===== config.mk =====
export PLATFORM = asap7
export DESIGN_NAME = pipelined_rca
export DESIGN_NICKNAME = d
export VERILOG_FILES = /design/src/rtl/pipelined_rca_pkg.sv /design/src/rtl/rca_segment.sv /design/src/rtl/pipelined_rca.sv
export SDC_FILE = /design/constraint.sdc
export NUM_CORES = 1
export LEC_CHECK = 0
export BUFFER_PORTS_ARGS = -buffer_cell BUFx2_ASAP7_75t_R
export CORE_MARGIN = 2.5
export CORE_UTILIZATION = 55
export CORNER = WC
export DETAILED_ROUTE_END_ITERATION = 8
export PLACE_DENSITY = 0.77
export SETUP_SLACK_MARGIN = 5.0
export SLEW_MARGIN = 40
export SYNTH_ARGS = -nofsm -noshare
export SYNTH_HDL_FRONTEND = slang
export SYNTH_SLANG_ARGS = --single-unit

===== constraint.sdc =====
# times in ps, capacitances in fF
create_clock -name clk -period 1440 [get_ports clk]
set_input_delay 72 -clock clk [delete_from_list [all_inputs] [get_ports clk]]
set_output_delay 72 -clock clk [all_outputs]
set_load 0.5 [all_outputs]

===== src/rtl/pipelined_rca_pkg.sv =====
// Shared helpers for segmented pipelined arithmetic: stage count and
// WIDTH/SEG legality check (also used by the pipelined accumulator).
package pipelined_rca_pkg;

  function automatic bit seg_split_ok(int width, int seg);
    if (seg < 1) return 1'b0;
    if (width < seg) return 1'b0;
    return (width % seg) == 0;
  endfunction

  function automatic int calc_stages(int width, int seg);
    if (seg < 1) return 1;
    return width / seg;
  endfunction

endpackage


===== src/rtl/rca_segment.sv =====
// Combinational SEG-bit ripple-carry slice; exposes the carry into its top
// bit so the last slice can form the signed-overflow flag.
module rca_segment #(
  parameter int SEG = 4
) (
  input  logic [SEG-1:0] a_seg,
  input  logic [SEG-1:0] b_seg,
  input  logic           ci,
  output logic [SEG-1:0] s_seg,
  output logic           co,
  output logic           c_msb
);

  logic [SEG:0] c;

  always_comb begin
    // NOTE: every variable gets a default before the loop so no path leaves it unassigned (no latch).
    c     = '0;
    s_seg = '0;
    c[0]  = ci;
    for (int i = 0; i < SEG; i++) begin
      s_seg[i] = a_seg[i] ^ b_seg[i] ^ c[i];
      c[i+1]   = (a_seg[i] & b_seg[i]) | (c[i] & (a_seg[i] ^ b_seg[i]));
    end
  end

  assign co    = c[SEG];
  assign c_msb = c[SEG-1];

endmodule


===== src/rtl/pipelined_rca.sv =====
// Pipelined ripple-carry adder/subtractor: one SEG-bit segment per stage,
// registered inter-stage carry, skewed operands and de-skewed sum.
module pipelined_rca
  import pipelined_rca_pkg::*;
#(
  parameter int WIDTH = 16,
  parameter int SEG   = 4
) (
  input  logic             clk,
  input  logic             rst_n,
  input  logic             in_valid,
  output logic             in_ready,
  input  logic [WIDTH-1:0] a,
  input  logic [WIDTH-1:0] b,
  input  logic             cin,
  input  logic             sub,
  output logic             out_valid,
  input  logic             out_ready,
  output logic [WIDTH-1:0] sum,
  output logic             cout,
  output logic             ovf
);

  localparam int STAGES = calc_stages(WIDTH, SEG);
  localparam logic [WIDTH-1:0] SEG_ONES = {WIDTH{1'b1}} >> (WIDTH - SEG);

  if (!seg_split_ok(WIDTH, SEG)) begin : g_bad_cfg
    $error("pipelined_rca: WIDTH must be a non-zero multiple of SEG (SEG >= 1)");
  end

  // Registered state of each stage: operands still to be consumed by higher
  // stages, sum segments already resolved, carry out and valid bit.
  logic [STAGES-1:0]            v_q, c_q;
  logic [STAGES-1:0][WIDTH-1:0] a_q, b_q, s_q;
  logic                         ovf_q;

  // Inputs presented to each stage and its next-state sum.
  logic [STAGES-1:0]            in_v, in_c, seg_co, seg_cmsb;
  logic [STAGES-1:0][WIDTH-1:0] in_a, in_b, in_s, nxt_s;

  logic stall;

  assign stall    = v_q[STAGES-1] & ~out_ready;
  assign in_ready = ~stall;

  for (genvar k = 0; k < STAGES; k++) begin : g_stage
    logic [SEG-1:0] s_seg;

    if (k == 0) begin : g_head
      // Subtraction folds into the first stage: A + ~B + (cin ^ 1).
      assign in_a[k] = a;
      assign in_b[k] = sub ? ~b : b;
      assign in_c[k] = cin ^ sub;
      assign in_v[k] = in_valid;
      assign in_s[k] = '0;
    end else begin : g_body
      assign in_a[k] = a_q[k-1];
      assign in_b[k] = b_q[k-1];
      assign in_c[k] = c_q[k-1];
      assign in_v[k] = v_q[k-1];
      assign in_s[k] = s_q[k-1];
    end

    rca_segment #(.SEG(SEG)) u_seg (
      .a_seg (in_a[k][k*SEG +: SEG]),
      .b_seg (in_b[k][k*SEG +: SEG]),
      .ci    (in_c[k]),
      .s_seg (s_seg),
      .co    (seg_co[k]),
      .c_msb (seg_cmsb[k])
    );

    assign nxt_s[k] = (in_s[k] & ~(SEG_ONES << (k*SEG))) | (WIDTH'(s_seg) << (k*SEG));
  end

  always_ff @(posedge clk or negedge rst_n) begin
    if (!rst_n) begin
      // NOTE: data registers are reset too so sum/cout/ovf are never X after reset.
      v_q   <= '0;
      c_q   <= '0;
      a_q   <= '0;
      b_q   <= '0;
      s_q   <= '0;
      ovf_q <= 1'b0;
    end else if (!stall) begin
      // NOTE: non-blocking updates make every stage sample its predecessor's old value.
      v_q   <= in_v;
      c_q   <= seg_co;
      a_q   <= in_a;
      b_q   <= in_b;
      s_q   <= nxt_s;
      ovf_q <= seg_cmsb[STAGES-1] ^ seg_co[STAGES-1];
    end
  end

  assign out_valid = v_q[STAGES-1];
  assign sum       = s_q[STAGES-1];
  assign cout      = c_q[STAGES-1];
  assign ovf       = ovf_q;

endmodule

==> impl_summary.md, run 1 <==
Synthesis
Averaged over all synthesized cells, the footprint is 0.1620 um^2. The synthesized design contains 97 register bits. The number of unique standard cell types used by synthesis is 17.

DFFASRHQNx1_ASAP7_75t_R takes more of the synthesized area than any other cell. For this run, the number of Yosys warnings is 1. In the post-synthesis netlist, the biggest area contributors are DFFASRHQNx1_ASAP7_75t_R, OA21x2_ASAP7_75t_R, OAI21x1_ASAP7_75t_R, AOI21x1_ASAP7_75t_R, FAx1_ASAP7_75t_R.

The synthesized design devotes to its leading area cell type 53.02% of total area. Of the synthesized area, sequential elements account for 53.02%. After synthesis the cells add up to 69.36 um^2. Synthesis handed over a netlist of 428 instances.

Timing
The maximum operating frequency is 1993 MHz. The final critical path time including I/O delays and setup is 501.8 ps. In this run the tightest slew margin relative to its limit is 44.24%. Of the available clock period, the critical path in the final layout requires 34.85%. Across all hold checks on the routed design, the worst slack comes to 5.308 ps. Setup repair after global routing left no endpoint under its margin. The final-report max-slew violation count was 0. At the pin with the least slew margin, the transition time is 178.4 ps. Summed over all failing endpoints, the final setup total negative slack is 0 ps. Setup violations remaining at the end of the flow were counted as 0.

The final hold violation count was 0. The setup skew after layout is 6.304 ps.

Die
The die width is 16.23 um. After floorplanning, the core was divided into 40 placement rows. The die covers 263.4 um^2. 58 I/O pins were placed. The total area inside the core boundary comes to 120.7 um^2. The starting density of the core is 57.45%.

The chip height is 16.23 um.

Critical path
In this run the worst path has a maximum fanout of 2. The destination of the worst register-to-register timing path is sum[15]. The kind of critical path is register to register. The setup check on the worst reg-to-reg path leaves a slack of 938 ps. The nature of the critical path endpoint is a register. The critical path data arrival time is 571 ps. The startpoint of the most critical register-to-register path is b_q[44]. The start point of the critical path is b_q[44]. The nature of the critical path startpoint is a register. The data required time of the critical path is 1509 ps. The count of cells along the worst register-to-register path is 10.

Final layout
The share of layout cells above drive strength 1 is 32.64%. The count of cells in the finished layout, fillers not included, comes to 656. The filler cells instantiated in the layout total 642. The number of antenna diodes in the final layout is 0. Compared with the post-synthesis result, the final layout area differs by 17.07%. After the last flow step, the layout net total stands at 625.

Drt
The detail route stage leaves a number of antenna-violating nets equal to 0. The violation count after the first detailed-routing iteration is 102. Signal routing reaches up to M5. After detailed routing, the average wire length per cell comes to 1.735 um. Before antenna repair, the detailed router went through 3 iterations.

The detailed router placed 4,147 vias in this run. In the detailed route, the total length drawn on M3 is 544 um. The length of routed M4 wiring is 120 um. In the final routing, the length of wire on M2 measures 431 um. The post-detailed-routing wire length is 1138 um. The DRC violation count after routing is 0.

Dividing the detail-routed via count by the number of cells gives 6.322.

Clocking
After clock tree synthesis, the clock-pin slew on the worst setup and hold paths is 38 ps. The number of buffers created by CTS is 9. The total of cells resized after clock tree synthesis is 0.

TritonCTS built the clock tree. The clock tree buffer depth is 2. The clock tree root driver cell is BUFx4_ASAP7_75t_R. In this run the number of H-tree levels came out at 3.

The count of clock tree sinks is 97. The clock reaches the later pin of the worst-skew pair after 93 ps.

Power
Dividing total power by cell area gives a power density of 3432 nW/um^2. For this design the static power due to leakage is 659.8 nW. The highest ir drop seen on vdd is 2041 uV.

Global routing
The maximum number of pins on one net before global-route repair is 98. Global routing used 5.431% of the available tracks across all layers. The first global-routing pass estimated 1907 um of wire. The global-route congestion overflow total is 0.

The number of global-route vias before repair was 3,827.

Run
The number of max-capacitance violations reported is 0.

Place
The cell total after placement is 637. The count of input and output buffers is 57. The wire-length estimate of the detail-placed layout is 858.3 um. At the end of routability-driven placement, the weighted congestion stood at 0.5513.

Hold path
The class of the tightest hold or removal check is input port to async pin.

Run status
The flow ran to the end, and the final reports show no timing, DRC or antenna violations.
## flip-flops by register name (all words and copies together) (netlist names)
register and flops:
c_q 4, in_s 24, b_q 24, a_q 24, sum 16, v_q 4
ovf 1
## layout make-up
class | count | area [um^2] | share of cell area, %
timing repair buffer | 69 | 6.197 | 7.632
tie | 97 | 4.243 | 5.225
inverter | 69 | 3.047 | 3.753
clock inverter | 1 | 0.08748 | 0.1077
multi-input combinational | 228 | 26.75 | 32.95
sequential | 97 | 36.77 | 45.29
clock buffer | 15 | 1.764 | 2.173
tap | 80 | 2.333 | 2.873
## routing by layer
layer	vias to the layer above	GRT usage (%)
M1	1535	-
M2	2357	12.56
M3	222	10.17
M4	33	2.306
M5	0	1.650
M6	0	0
M7	-	0
## cells in the mapped netlist
library cell / n
AOI21x1_ASAP7_75t_R: 33
OAI21x1_ASAP7_75t_R: 48
BUFx3_ASAP7_75t_R: 14
OR3x1_ASAP7_75t_R: 13
AO21x1_ASAP7_75t_R: 15
INVx3_ASAP7_75t_R: 1
FAx1_ASAP7_75t_R: 16
INVx1_ASAP7_75t_R: 68
BUFx2_ASAP7_75t_R: 16
TIEHIx1_ASAP7_75t_R: 1
NAND2x1_ASAP7_75t_R: 1
XOR2x2_ASAP7_75t_R: 4
NOR2x2_ASAP7_75t_R: 1
XNOR2x2_ASAP7_75t_R: 14
OA21x2_ASAP7_75t_R: 83
DFFASRHQNx1_ASAP7_75t_R: 97
BUFx4f_ASAP7_75t_R: 3
## power breakdown
group | switching [mW] | internal, mW
Sequential | 0.0161 | 0.103
Combinational | 0.0617 | 0.0609
Clock | 0.0188 | 0.0174
Total | 0.0966 | 0.181
## critical path, cell delays in order (launching register included)
cell	delay, ps
DFFASRHQNx1_ASAP7_75t_R	86
INVx1_ASAP7_75t_R	28
FAx1_ASAP7_75t_R	39
INVx1_ASAP7_75t_R	28
FAx1_ASAP7_75t_R	33
INVx1_ASAP7_75t_R	26
FAx1_ASAP7_75t_R	50
INVx1_ASAP7_75t_R	33
FAx1_ASAP7_75t_R	96
OAI21x1_ASAP7_75t_R	20
OA21x2_ASAP7_75t_R	38
## kinds of logic after synthesis
family / after synthesis / share of synthesized area (%)
compound gates: 179 / 27.73
xor+xnor: 18 / 4.162
other cells: 1 / 0.06306
buf+inv: 102 / 8.346
fa+ha+maj: 16 / 4.709
flops: 97 / 53.02
simple gates: 15 / 1.976
## how the worst max path moves through the flow
| stage | to | slack (ps) | depth (start not counted) |
|---|---|---|---|
| finish | sum[15] | 938 | 10 |
| global route | sum[15] | 911 | 10 |
| CTS | sum[15] | 934 | 10 |
| detailed placement | in_s[19] | 868 | 10 |
| global placement | in_ready | 847 | 4 |
| floorplan | in_s[19] | 895 | 11 |
## cells in the final DEF (no fill, tap or decap), types with 3 or more instances in the layout
cell and n:
TIEHIx1_ASAP7_75t_R 97, BUFx3_ASAP7_75t_R 3, OA21x2_ASAP7_75t_R 83, AOI21x1_ASAP7_75t_R 33
AO21x1_ASAP7_75t_R 15, FAx1_ASAP7_75t_R 16, XNOR2x2_ASAP7_75t_R 14, INVx1_ASAP7_75t_R 68
BUFx2_ASAP7_75t_R 58, DFFASRHQNx1_ASAP7_75t_R 97, BUFx12f_ASAP7_75t_R 3, BUFx4_ASAP7_75t_R 10
BUFx6f_ASAP7_75t_R 3, OR3x1_ASAP7_75t_R 13, BUFx8_ASAP7_75t_R 5, XOR2x2_ASAP7_75t_R 4
OAI21x1_ASAP7_75t_R 48
## through the flow
step / area (um^2) / setup slack (ps) / util (%) / total power, mW
after global routing: 81.20 / 911.4 / 67.26 / 0.2910
after global placement: 77.70 / 847.3 / 64.36 / 0.2415
after detailed placement: 78.73 / 867.9 / 65.22 / 0.2453
after floorplan: 73.56 / 895.0 / - / 0.2265
after CTS: 80.66 / 934.0 / 66.81 / 0.2803
final: 81.20 / 938.2 / 67.26 / 0.2787
## what timing repair did
| action | 4_1_cts | 5_1_grt |
|---|---|---|
| hold buffers | 1 | 0 |
| setup buffers | 0 | 0 |
| endpoints found under the hold margin | 20 | 0 |
No activity file was read; power rests on OpenSTA's default activity.
==> run 2: changes to the inputs <==
--- a/config.mk
+++ b/config.mk
@@ -5,12 +5,13 @@
 export SDC_FILE = /design/constraint.sdc
 export NUM_CORES = 1
 export LEC_CHECK = 0
+export ABC_AREA = 1
 export BUFFER_PORTS_ARGS = -buffer_cell BUFx2_ASAP7_75t_R
 export CORE_MARGIN = 2.5
-export CORE_UTILIZATION = 55
+export CORE_UTILIZATION = 54
 export CORNER = WC
 export DETAILED_ROUTE_END_ITERATION = 8
-export PLACE_DENSITY = 0.77
+export PLACE_DENSITY = 0.79
 export SETUP_SLACK_MARGIN = 5.0
 export SLEW_MARGIN = 40
 export SYNTH_ARGS = -nofsm -noshare
==> constraint.sdc (replaced) <==
# times in ps, capacitances in fF
create_clock -name clk -period 430 [get_ports clk]
set_input_delay 21.5 -clock clk [delete_from_list [all_inputs] [get_ports clk]]
set_output_delay 21.5 -clock clk [all_outputs]
set_load 0.5 [all_outputs]
==> run 2 against run 1 <==
The run now ends with negative setup slack unresolved. Synthesized cell count rose by 5.1%. Critical endpoint is now ovf. Clock skew down 0.19 ps. Non-clock buffer count rose by 91. Sequential cell count stayed put.
==> impl_summary.md, run 2 <==
Run status
The flow ran to the end, but the final reports show violations. The final reports fail on negative setup slack.

Drt
The detailed-router iteration count before antenna repair is 4 (+1). The via density per instance is 5.591 (-12%). The vias after detailed routing is 4,355 (+5.0%).

The DRC violation count after routing is 0 (unchanged). The post-detailed-routing wire length was 1198 um (+5.3%). The antenna violation net count after detailed routing is 0 (unchanged). The violation count after the first detailed-routing iteration is 78 (-24%).

The wire length per cell after detailed routing is 1.538 um (-11%).

Final layout
The library cell used most frequently in the layout, excluding fill and tap cells, is BUFx2_ASAP7_75t_R. The synthesis-to-layout area growth is 23.07%. Leaving out fill and tap cells, the most frequent cells in the layout are BUFx2_ASAP7_75t_R, OAI21x1_ASAP7_75t_R, DFFASRHQNx1_ASAP7_75t_R, TIEHIx1_ASAP7_75t_R, INVx1_ASAP7_75t_R. The final cell count without fillers is 779 (+19%). The final design area excluding fillers is 87.90 um^2 (+8.3%).

The antenna diode count is 0 (unchanged). The total number of nets in the final design was 747 (+20%). The share of layout cells above drive strength 1 is 28.69% (-3.9 points).

Power
The sequential share of power is 43.1% (+0.2 points). The static leakage is 716.9 nW (+8.7%). The cell area power density is 10,360 nW/um^2 (+200%). The internal power of the cells is 0.5559 mW (+210%).

The highest ir drop seen on vdd is 3047 uV (+49%). The part of the total power dissipated in the clock network was 11.6% (-1.4 points). The proportion of total power due to net switching is 38.85% (+4.2 points). The part of the power in combinational logic is 45.3% (+1.2 points). The net switching power was 0.3537 mW (+270%).

Critical path
The nature of the critical path endpoint is a register. The count of cells along the worst register-to-register path is 10 (unchanged). The startpoint of the most critical register-to-register path is b_q[44]. The flop-to-flop setup slack is -43 ps (-981 ps). The data required time of the critical path came to 494 ps (-1016 ps). The critical path data arrival time came to 537 ps (-35 ps).

The kind of critical path is register to register. Tracing the worst setup path back leads to its startpoint at b_q[44]. The nature of the critical path startpoint is a register. The highest net fanout along the worst path came to 2 (unchanged). The destination of the worst register-to-register timing path is ovf.

Clocking
The clock-pin transition on the worst setup and hold timing paths came to 38 ps (about the same). The clock tree buffer depth was 2 (unchanged). The TritonCTS clock tree is done.

The clock latency on the worst-skew pair came to 94 ps (about the same). The count of clock tree sinks is 97 (unchanged). The maximum level of the CTS H-tree is 3 (unchanged). The clock tree root driver cell is BUFx4_ASAP7_75t_R.

The number of buffers created by CTS is 9 (unchanged).

Synthesis
The fraction of registers with async set/reset is 100.0% (unchanged). Yosys instantiated no cell more often than OAI21x1_ASAP7_75t_R. The flip-flop and latch count after synthesis came to 97 (unchanged).

The most frequently used flop master after synthesis is DFFASRHQNx1_ASAP7_75t_R. The number of unique standard cell types used by synthesis is 15 (-2). The commonest cells after synthesis are OAI21x1_ASAP7_75t_R, INVx1_ASAP7_75t_R, DFFASRHQNx1_ASAP7_75t_R. The total standard cell area after synthesis is 71.43 um^2 (+3.0%). The synthesized area per cell is 0.1587 um^2 (-2.1%).

The synthesis warning total was 1 (unchanged). The post-synthesis cell count is 450 (+5.1%). The synthesized design spends more area on one cell type than any other, namely DFFASRHQNx1_ASAP7_75t_R. The area share of the largest cell type after synthesis is 51.48% (-1.5 points). Ranked by total cell area, the synthesized netlist is headed by DFFASRHQNx1_ASAP7_75t_R, OAI21x1_ASAP7_75t_R, NAND2x1_ASAP7_75t_R, INVx1_ASAP7_75t_R, FAx1_ASAP7_75t_R.

The sequential fraction of the synthesis area is 51.48% (-1.5 points).

Timing
The share of the cycle needed by the critical path after routing is 110.0% (+75 points). The setup skew after layout is 6.117 ps (-0.1862 ps). The number of setup violations in the final report is 3 (+3).

The maximum operating frequency is 2114 MHz (+6.1%). The final hold violation count is 0 (unchanged). Setup repair after global routing could not meet its margin everywhere. The least setup slack across all paths after layout is -42.94 ps (-981.1 ps). The post-route worst hold slack came to 7.255 ps (+1.947 ps). The slew at the pin closest to its max-slew limit is 164.6 ps (-13.78 ps). The worst slew margin relative to its limit is 48.55% (+4.3 points). The final-report max-slew violation count is 0 (unchanged). The final critical path time including I/O delays and setup is 472.9 ps (-28.90 ps). The setup TNS is -68.31 ps (-68.31 ps).

Hold path
The worst hold path startpoint is b[2]. The terminating pin of the worst hold path is in_s[18]. In this run the worst hold path is classified as input port to register. The worst hold path passes through 4 cells.

Place
The global placement routability congestion is 0.5210 (-5.5%). The pre-CTS setup slack is -41.47 ps (-909.3 ps). The placed cell area was 80.69 um^2 (+2.5%). The cell total after placement is 686 (+7.7%). The count of input and output buffers is 57 (unchanged). The HPWL after detailed placement is 860.9 um (+0.30%).

Global routing
The global-route congestion overflow total is 0 (unchanged). The number of global-route vias before repair is 4,236 (+11%). The global router's overall resource usage is 5.769% (+0.34 points). The wire length of the first global-routing pass is 2022 um (+6.0%). The maximum number of pins on one net before global-route repair is 37 (-62%).

Die
The full die area is 272.3 um^2 (+3.4%). The site row count is 41 (+2.5%). The die width was 16.50 um (+1.7%). The chip height is 16.50 um (+1.7%). The starting density of the core is 56.36% (-1.1 points). The standard cell core area is 126.7 um^2 (+5.0%). The boundary pin count is 58 (unchanged).

Run
The number of max-capacitance violations reported was 0 (unchanged).
## run 2: cell type report
type | instances | area [um^2]
tie | 97 | 4.243
clock buffer | 15 | 1.458
sequential | 97 | 36.77
multi-input combinational | 228 | 26.42
inverter | 100 | 4.491
tap | 82 | 2.391
timing repair buffer | 160 | 12.13
fill | 626 | 38.83
## run 2: kinds of logic after synthesis
kind of cell	Yosys count	share of synthesized area [%]
buffers and inverters	124	11.47
AO/OA/AOI/OAI	111	18.13
flip-flops	97	51.48
AND/OR/NAND/NOR	83	10.25
XOR/XNOR	18	4.042
adder cells (fa/ha/maj)	16	4.572
other	1	0.06124
## run 2: per-stage QoR
stage / power, mW / utilization, %
4_1_cts: 0.9152 / 69.22
5_1_grt: 0.9522 / 69.36
3_5_place_dp: 0.7954 / 63.67
6_report: 0.9103 / 69.36
2_1_floorplan: 0.7414 / -
3_3_place_gp: 0.7882 / 63.67
## run 2: power groups by stage
stage | clock (mW) | sequential (mW) | combinational [mW]
after floorplan | 0 | 0.391 | 0.351
after global routing | 0.113 | 0.398 | 0.441
final | 0.105 | 0.392 | 0.413
after global placement | 0 | 0.397 | 0.392
after CTS | 0.107 | 0.393 | 0.415
after detailed placement | 0 | 0.398 | 0.397
## run 2: how the worst max path moves through the flow
stage	slack, ps	cells after the start	endpoint
4_1_cts	-44	10	ovf
5_1_grt	-63	10	ovf
3_3_place_gp	-28	10	ovf
3_5_place_dp	-41	10	ovf
2_1_floorplan	-35	11	in_s[19]
6_report	-43	10	ovf
## run 2: repair_timing
action,in CTS,in global routing
pin swaps,6,2
endpoints found under the setup margin,5,6
hold buffers,73,1
resized for setup,3,1
endpoints found under the hold margin,63,1
setup buffers,4,1
## run 2: metal layers
metal / GRT usage (%) / routed length (um) / vias to the layer above
M1: - / - / 1695
M2: 12.41 / 400 / 2408
M3: 11.68 / 624 / 209
M4: 2.063 / 123 / 43
M5: 2.064 / 48 / 0
M6: 0 / 0 / 0
M7: 0 / 0 / -
## run 2: critical path: stages (launching register included)
cell and delay (ps):
DFFASRHQNx1_ASAP7_75t_R 92, INVx2_ASAP7_75t_R 21, FAx1_ASAP7_75t_R 38, INVx1_ASAP7_75t_R 27, FAx1_ASAP7_75t_R 36, INVx1_ASAP7_75t_R 28, FAx1_ASAP7_75t_R 41, INVx1_ASAP7_75t_R 31
FAx1_ASAP7_75t_R 47, XNOR2x2_ASAP7_75t_R 66, OAI21x1_ASAP7_75t_R 17
==> run 3: changes to the inputs <==
--- a/config.mk
+++ b/config.mk
@@ -8,11 +8,12 @@
 export ABC_AREA = 1
 export BUFFER_PORTS_ARGS = -buffer_cell BUFx2_ASAP7_75t_R
 export CORE_MARGIN = 2.5
-export CORE_UTILIZATION = 54
+export CORE_UTILIZATION = 40
 export CORNER = WC
 export DETAILED_ROUTE_END_ITERATION = 8
-export PLACE_DENSITY = 0.79
+export REMOVE_ABC_BUFFERS = 1
 export SETUP_SLACK_MARGIN = 5.0
+export SKIP_LAST_GASP = 1
 export SLEW_MARGIN = 40
 export SYNTH_ARGS = -nofsm -noshare
 export SYNTH_HDL_FRONTEND = slang
==> run 3 against run 2 <==
The flow still finishes with violations (negative setup slack). Register-to-register slack better by 5 ps. Sequential power about the same. Highest routed layer unchanged. Critical path type unchanged. Wire length down 1.2%.
==> impl_summary.md, run 3 (synthesis results as in run 2) <==
Final layout
The total number of nets in the final design is 744 (-0.40%). The total area of multi-input combinational cells is 26.42 um^2 (unchanged). The final-layout fill cell count was 923 (+47%). The sequential cell area in the final layout is 36.77 um^2 (unchanged). The antenna diode count was 0 (unchanged). The synthesis-to-layout area growth came to 23.13% (about the same). The library cell used most frequently in the layout, excluding fill and tap cells, is BUFx2_ASAP7_75t_R. In the layout the commonest cells are BUFx2_ASAP7_75t_R, OAI21x1_ASAP7_75t_R, DFFASRHQNx1_ASAP7_75t_R, TIEHIx1_ASAP7_75t_R, INVx1_ASAP7_75t_R.

The share of layout cells above drive strength 1 is 28.28% (-0.41 points).

Timing
The setup TNS came to -65.12 ps (+3.188 ps). The final critical path time including I/O delays and setup is 467.7 ps (-5.218 ps). The number of setup violations in the final report is 4 (+1). The least setup slack across all paths after layout came to -37.72 ps (+5.218 ps). The setup skew after layout is 5.672 ps (-0.4451 ps). The final-report max-slew violation count came to 0 (unchanged). The maximum operating frequency is 2138 MHz (+1.1%). Setup repair after global routing could not meet its margin everywhere. The final hold violation count is 0 (unchanged). The share of the cycle needed by the critical path after routing came to 108.8% (-1.2 points).

The worst slew margin relative to its limit is 44.33% (-4.2 points). The post-route worst hold slack was 4.911 ps (-2.344 ps). The slew at the pin closest to its max-slew limit is 178.2 ps (+13.52 ps).

Run status
The run finished, with violations left. The checks that failed: negative setup slack.

Critical path
Grouping stages by cell kind, the critical path spends the most delay in adder cells. The slowest cell on the critical path is DFFASRHQNx1_ASAP7_75t_R. The number of cells on the critical path was 10 (unchanged). The nature of the critical path startpoint is a register. The number of buffers and inverters on the critical path is 4 (unchanged). The data required time of the critical path is 489 ps (-5 ps). The delay of the slowest cell on the worst path is 94 ps (about the same).

STA classifies the critical path endpoint as a register. The critical path data arrival time is 527 ps (-10 ps). The worst register-to-register path ends at ovf. Walking the worst path, the cells encountered are INVx2 > FAx1 > INVx1 > FAx1 > INVx1 > FAx1 > INVx1 > FAx1 > XNOR2x2 > OAI21x1. The count of cells along the worst register-to-register path was 10 (unchanged).

The startpoint of the most critical register-to-register path is b_q[44]. The flop-to-flop setup slack is -38 ps (+5 ps). In this design, the critical path's most frequently occurring cell is FAx1_ASAP7_75t_R. The highest net fanout along the worst path came to 2 (unchanged). The critical path in this run is classified as register to register. The start point of the critical path is b_q[44].

Clocking
The number of buffers created by CTS is 9 (unchanged). The count of clock tree sinks is 97 (unchanged). The root buffer cell chosen for the clock tree is BUFx4_ASAP7_75t_R. The maximum level of the CTS H-tree is 3 (unchanged). The clock tree buffer depth is 2 (unchanged). The TritonCTS clock tree is done.

The clock-pin transition on the worst setup and hold timing paths is 39 ps (about the same). The clock latency on the worst-skew pair is 94 ps (about the same).

Die
The die width is 18.36 um (+11%). The starting density of the core is 41.49% (-15 points). The full die area is 337.2 um^2 (+24%). The boundary pin count came to 58 (unchanged). The site row count is 48 (+17%). The standard cell core area is 172.2 um^2 (+36%). The chip height is 18.36 um (+11%).

Power
The static leakage is 709.6 nW (-1.0%). The highest ir drop seen on vdd is 2549 uV (-16%). The cell area power density was 10,260 nW/um^2 (-0.89%).

Global routing
The number of global-route vias before repair is 4,138 (-2.3%). The global router's overall resource usage is 4.505% (-1.3 points). The maximum number of pins on one net before global-route repair is 55 (+49%).

The global-route congestion overflow total is 0 (unchanged). The wire length of the first global-routing pass is 2002 um (-0.99%).

Drt
The detailed-router iteration count before antenna repair came to 4 (unchanged). The uppermost layer routed is M5. The violation count after the first detailed-routing iteration is 104 (+33%).

The via density per instance is 5.304 (-5.1%). The wire length per cell after detailed routing is 1.501 um (-2.4%). The DRC violation count after routing is 0 (unchanged).

The length of routed M4 wiring is 80 um (-35%). The sum of M3 wire segment lengths after detailed routing came to 605 um (-3.0%). The antenna violation net count after detailed routing is 0 (unchanged).

The M2 wire length was 437 um (+9.3%). The post-detailed-routing wire length is 1184 um (-1.2%). The vias after detailed routing is 4,185 (-3.9%).

Hold path
The terminating pin of the worst hold path is in_s[19]. The worst hold path startpoint is b[3]. The worst hold path belongs to the class input port to register. The instance count along the most critical hold path is 5 (+1).

Place
The count of input and output buffers was 57 (unchanged). The HPWL after detailed placement is 846 um (-1.7%). The global placement routability congestion is 0.5198 (-0.23%).

Run
The number of max-capacitance violations reported is 0 (unchanged).
[run 3: cell count changes in the layout (fill, tap and decap cells not counted)]
cell and change:
BUFx5_ASAP7_75t_R +2, BUFx8_ASAP7_75t_R -1, BUFx6f_ASAP7_75t_R -3, BUFx2_ASAP7_75t_R -5, BUFx3_ASAP7_75t_R +2, BUFx10_ASAP7_75t_R +1
[run 3: layout make-up]
cell class	instances	share of cell area, %
well taps	96	3.183
repair buffers	157	13.43
inverters	100	5.106
clock buffers	14	1.608
flip-flops and latches	97	41.81
multi-input cells	228	30.04
tie cells	97	4.824
[run 3: worst max-delay path by stage]
stage	slack [ps]	to
detailed placement	-50	in_s[19]
finish	-38	ovf
global placement	-37	ovf
floorplan	-583	v_q[3]
global route	-63	ovf
CTS	-41	ovf
[run 3: metrics by stage]
stage | total power [mW] | instances | setup WS (ps) | util [%] | instance area [um^2]
after global routing | 0.9469 | 789 | -62.70 | 51.08 | 87.95
after detailed placement | 0.7883 | 698 | -49.94 | 46.92 | 80.77
final | 0.9027 | 789 | -37.72 | 51.08 | 87.95
after global placement | 0.7827 | 698 | -36.86 | 46.92 | 80.77
after floorplan | 0.7429 | 522 | -582.9 | - | 71.85
after CTS | 0.9089 | 786 | -41.45 | 50.93 | 87.68
[run 3: per-layer routing]
metal | global-route usage [%] | up-vias
M5 | 2.114 | 0
M7 | 0 | -
M4 | 1.373 | 44
M6 | 0 | 0
M3 | 9.057 | 144
M1 | - | 1688
M2 | 9.466 | 2309
[run 3: power by group]
part | total [mW] | internal [mW] | switching [mW] | leakage [nW]
registers | 0.391 | 0.339 | 0.0513 | 230
logic | 0.405 | 0.171 | 0.234 | 457
clock network | 0.107 | 0.0442 | 0.0626 | 22.9
total | 0.903 | 0.554 | 0.348 | 710
[run 3: worst reg2reg max path, stage delays in order, from the launching register on]
cell and delay (ps):
DFFASRHQNx1_ASAP7_75t_R 94, INVx2_ASAP7_75t_R 21, FAx1_ASAP7_75t_R 35, INVx1_ASAP7_75t_R 26, FAx1_ASAP7_75t_R 33, INVx1_ASAP7_75t_R 27
FAx1_ASAP7_75t_R 40, INVx1_ASAP7_75t_R 29, FAx1_ASAP7_75t_R 46, XNOR2x2_ASAP7_75t_R 66, OAI21x1_ASAP7_75t_R 17
[run 3: timing repair]
action                                  4_1_cts  5_1_grt
endpoints found under the setup margin        5        5
setup buffers                                 2        3
pin swaps                                     2        4
hold buffers                                 72        0
hold endpoints to repair                     72        0
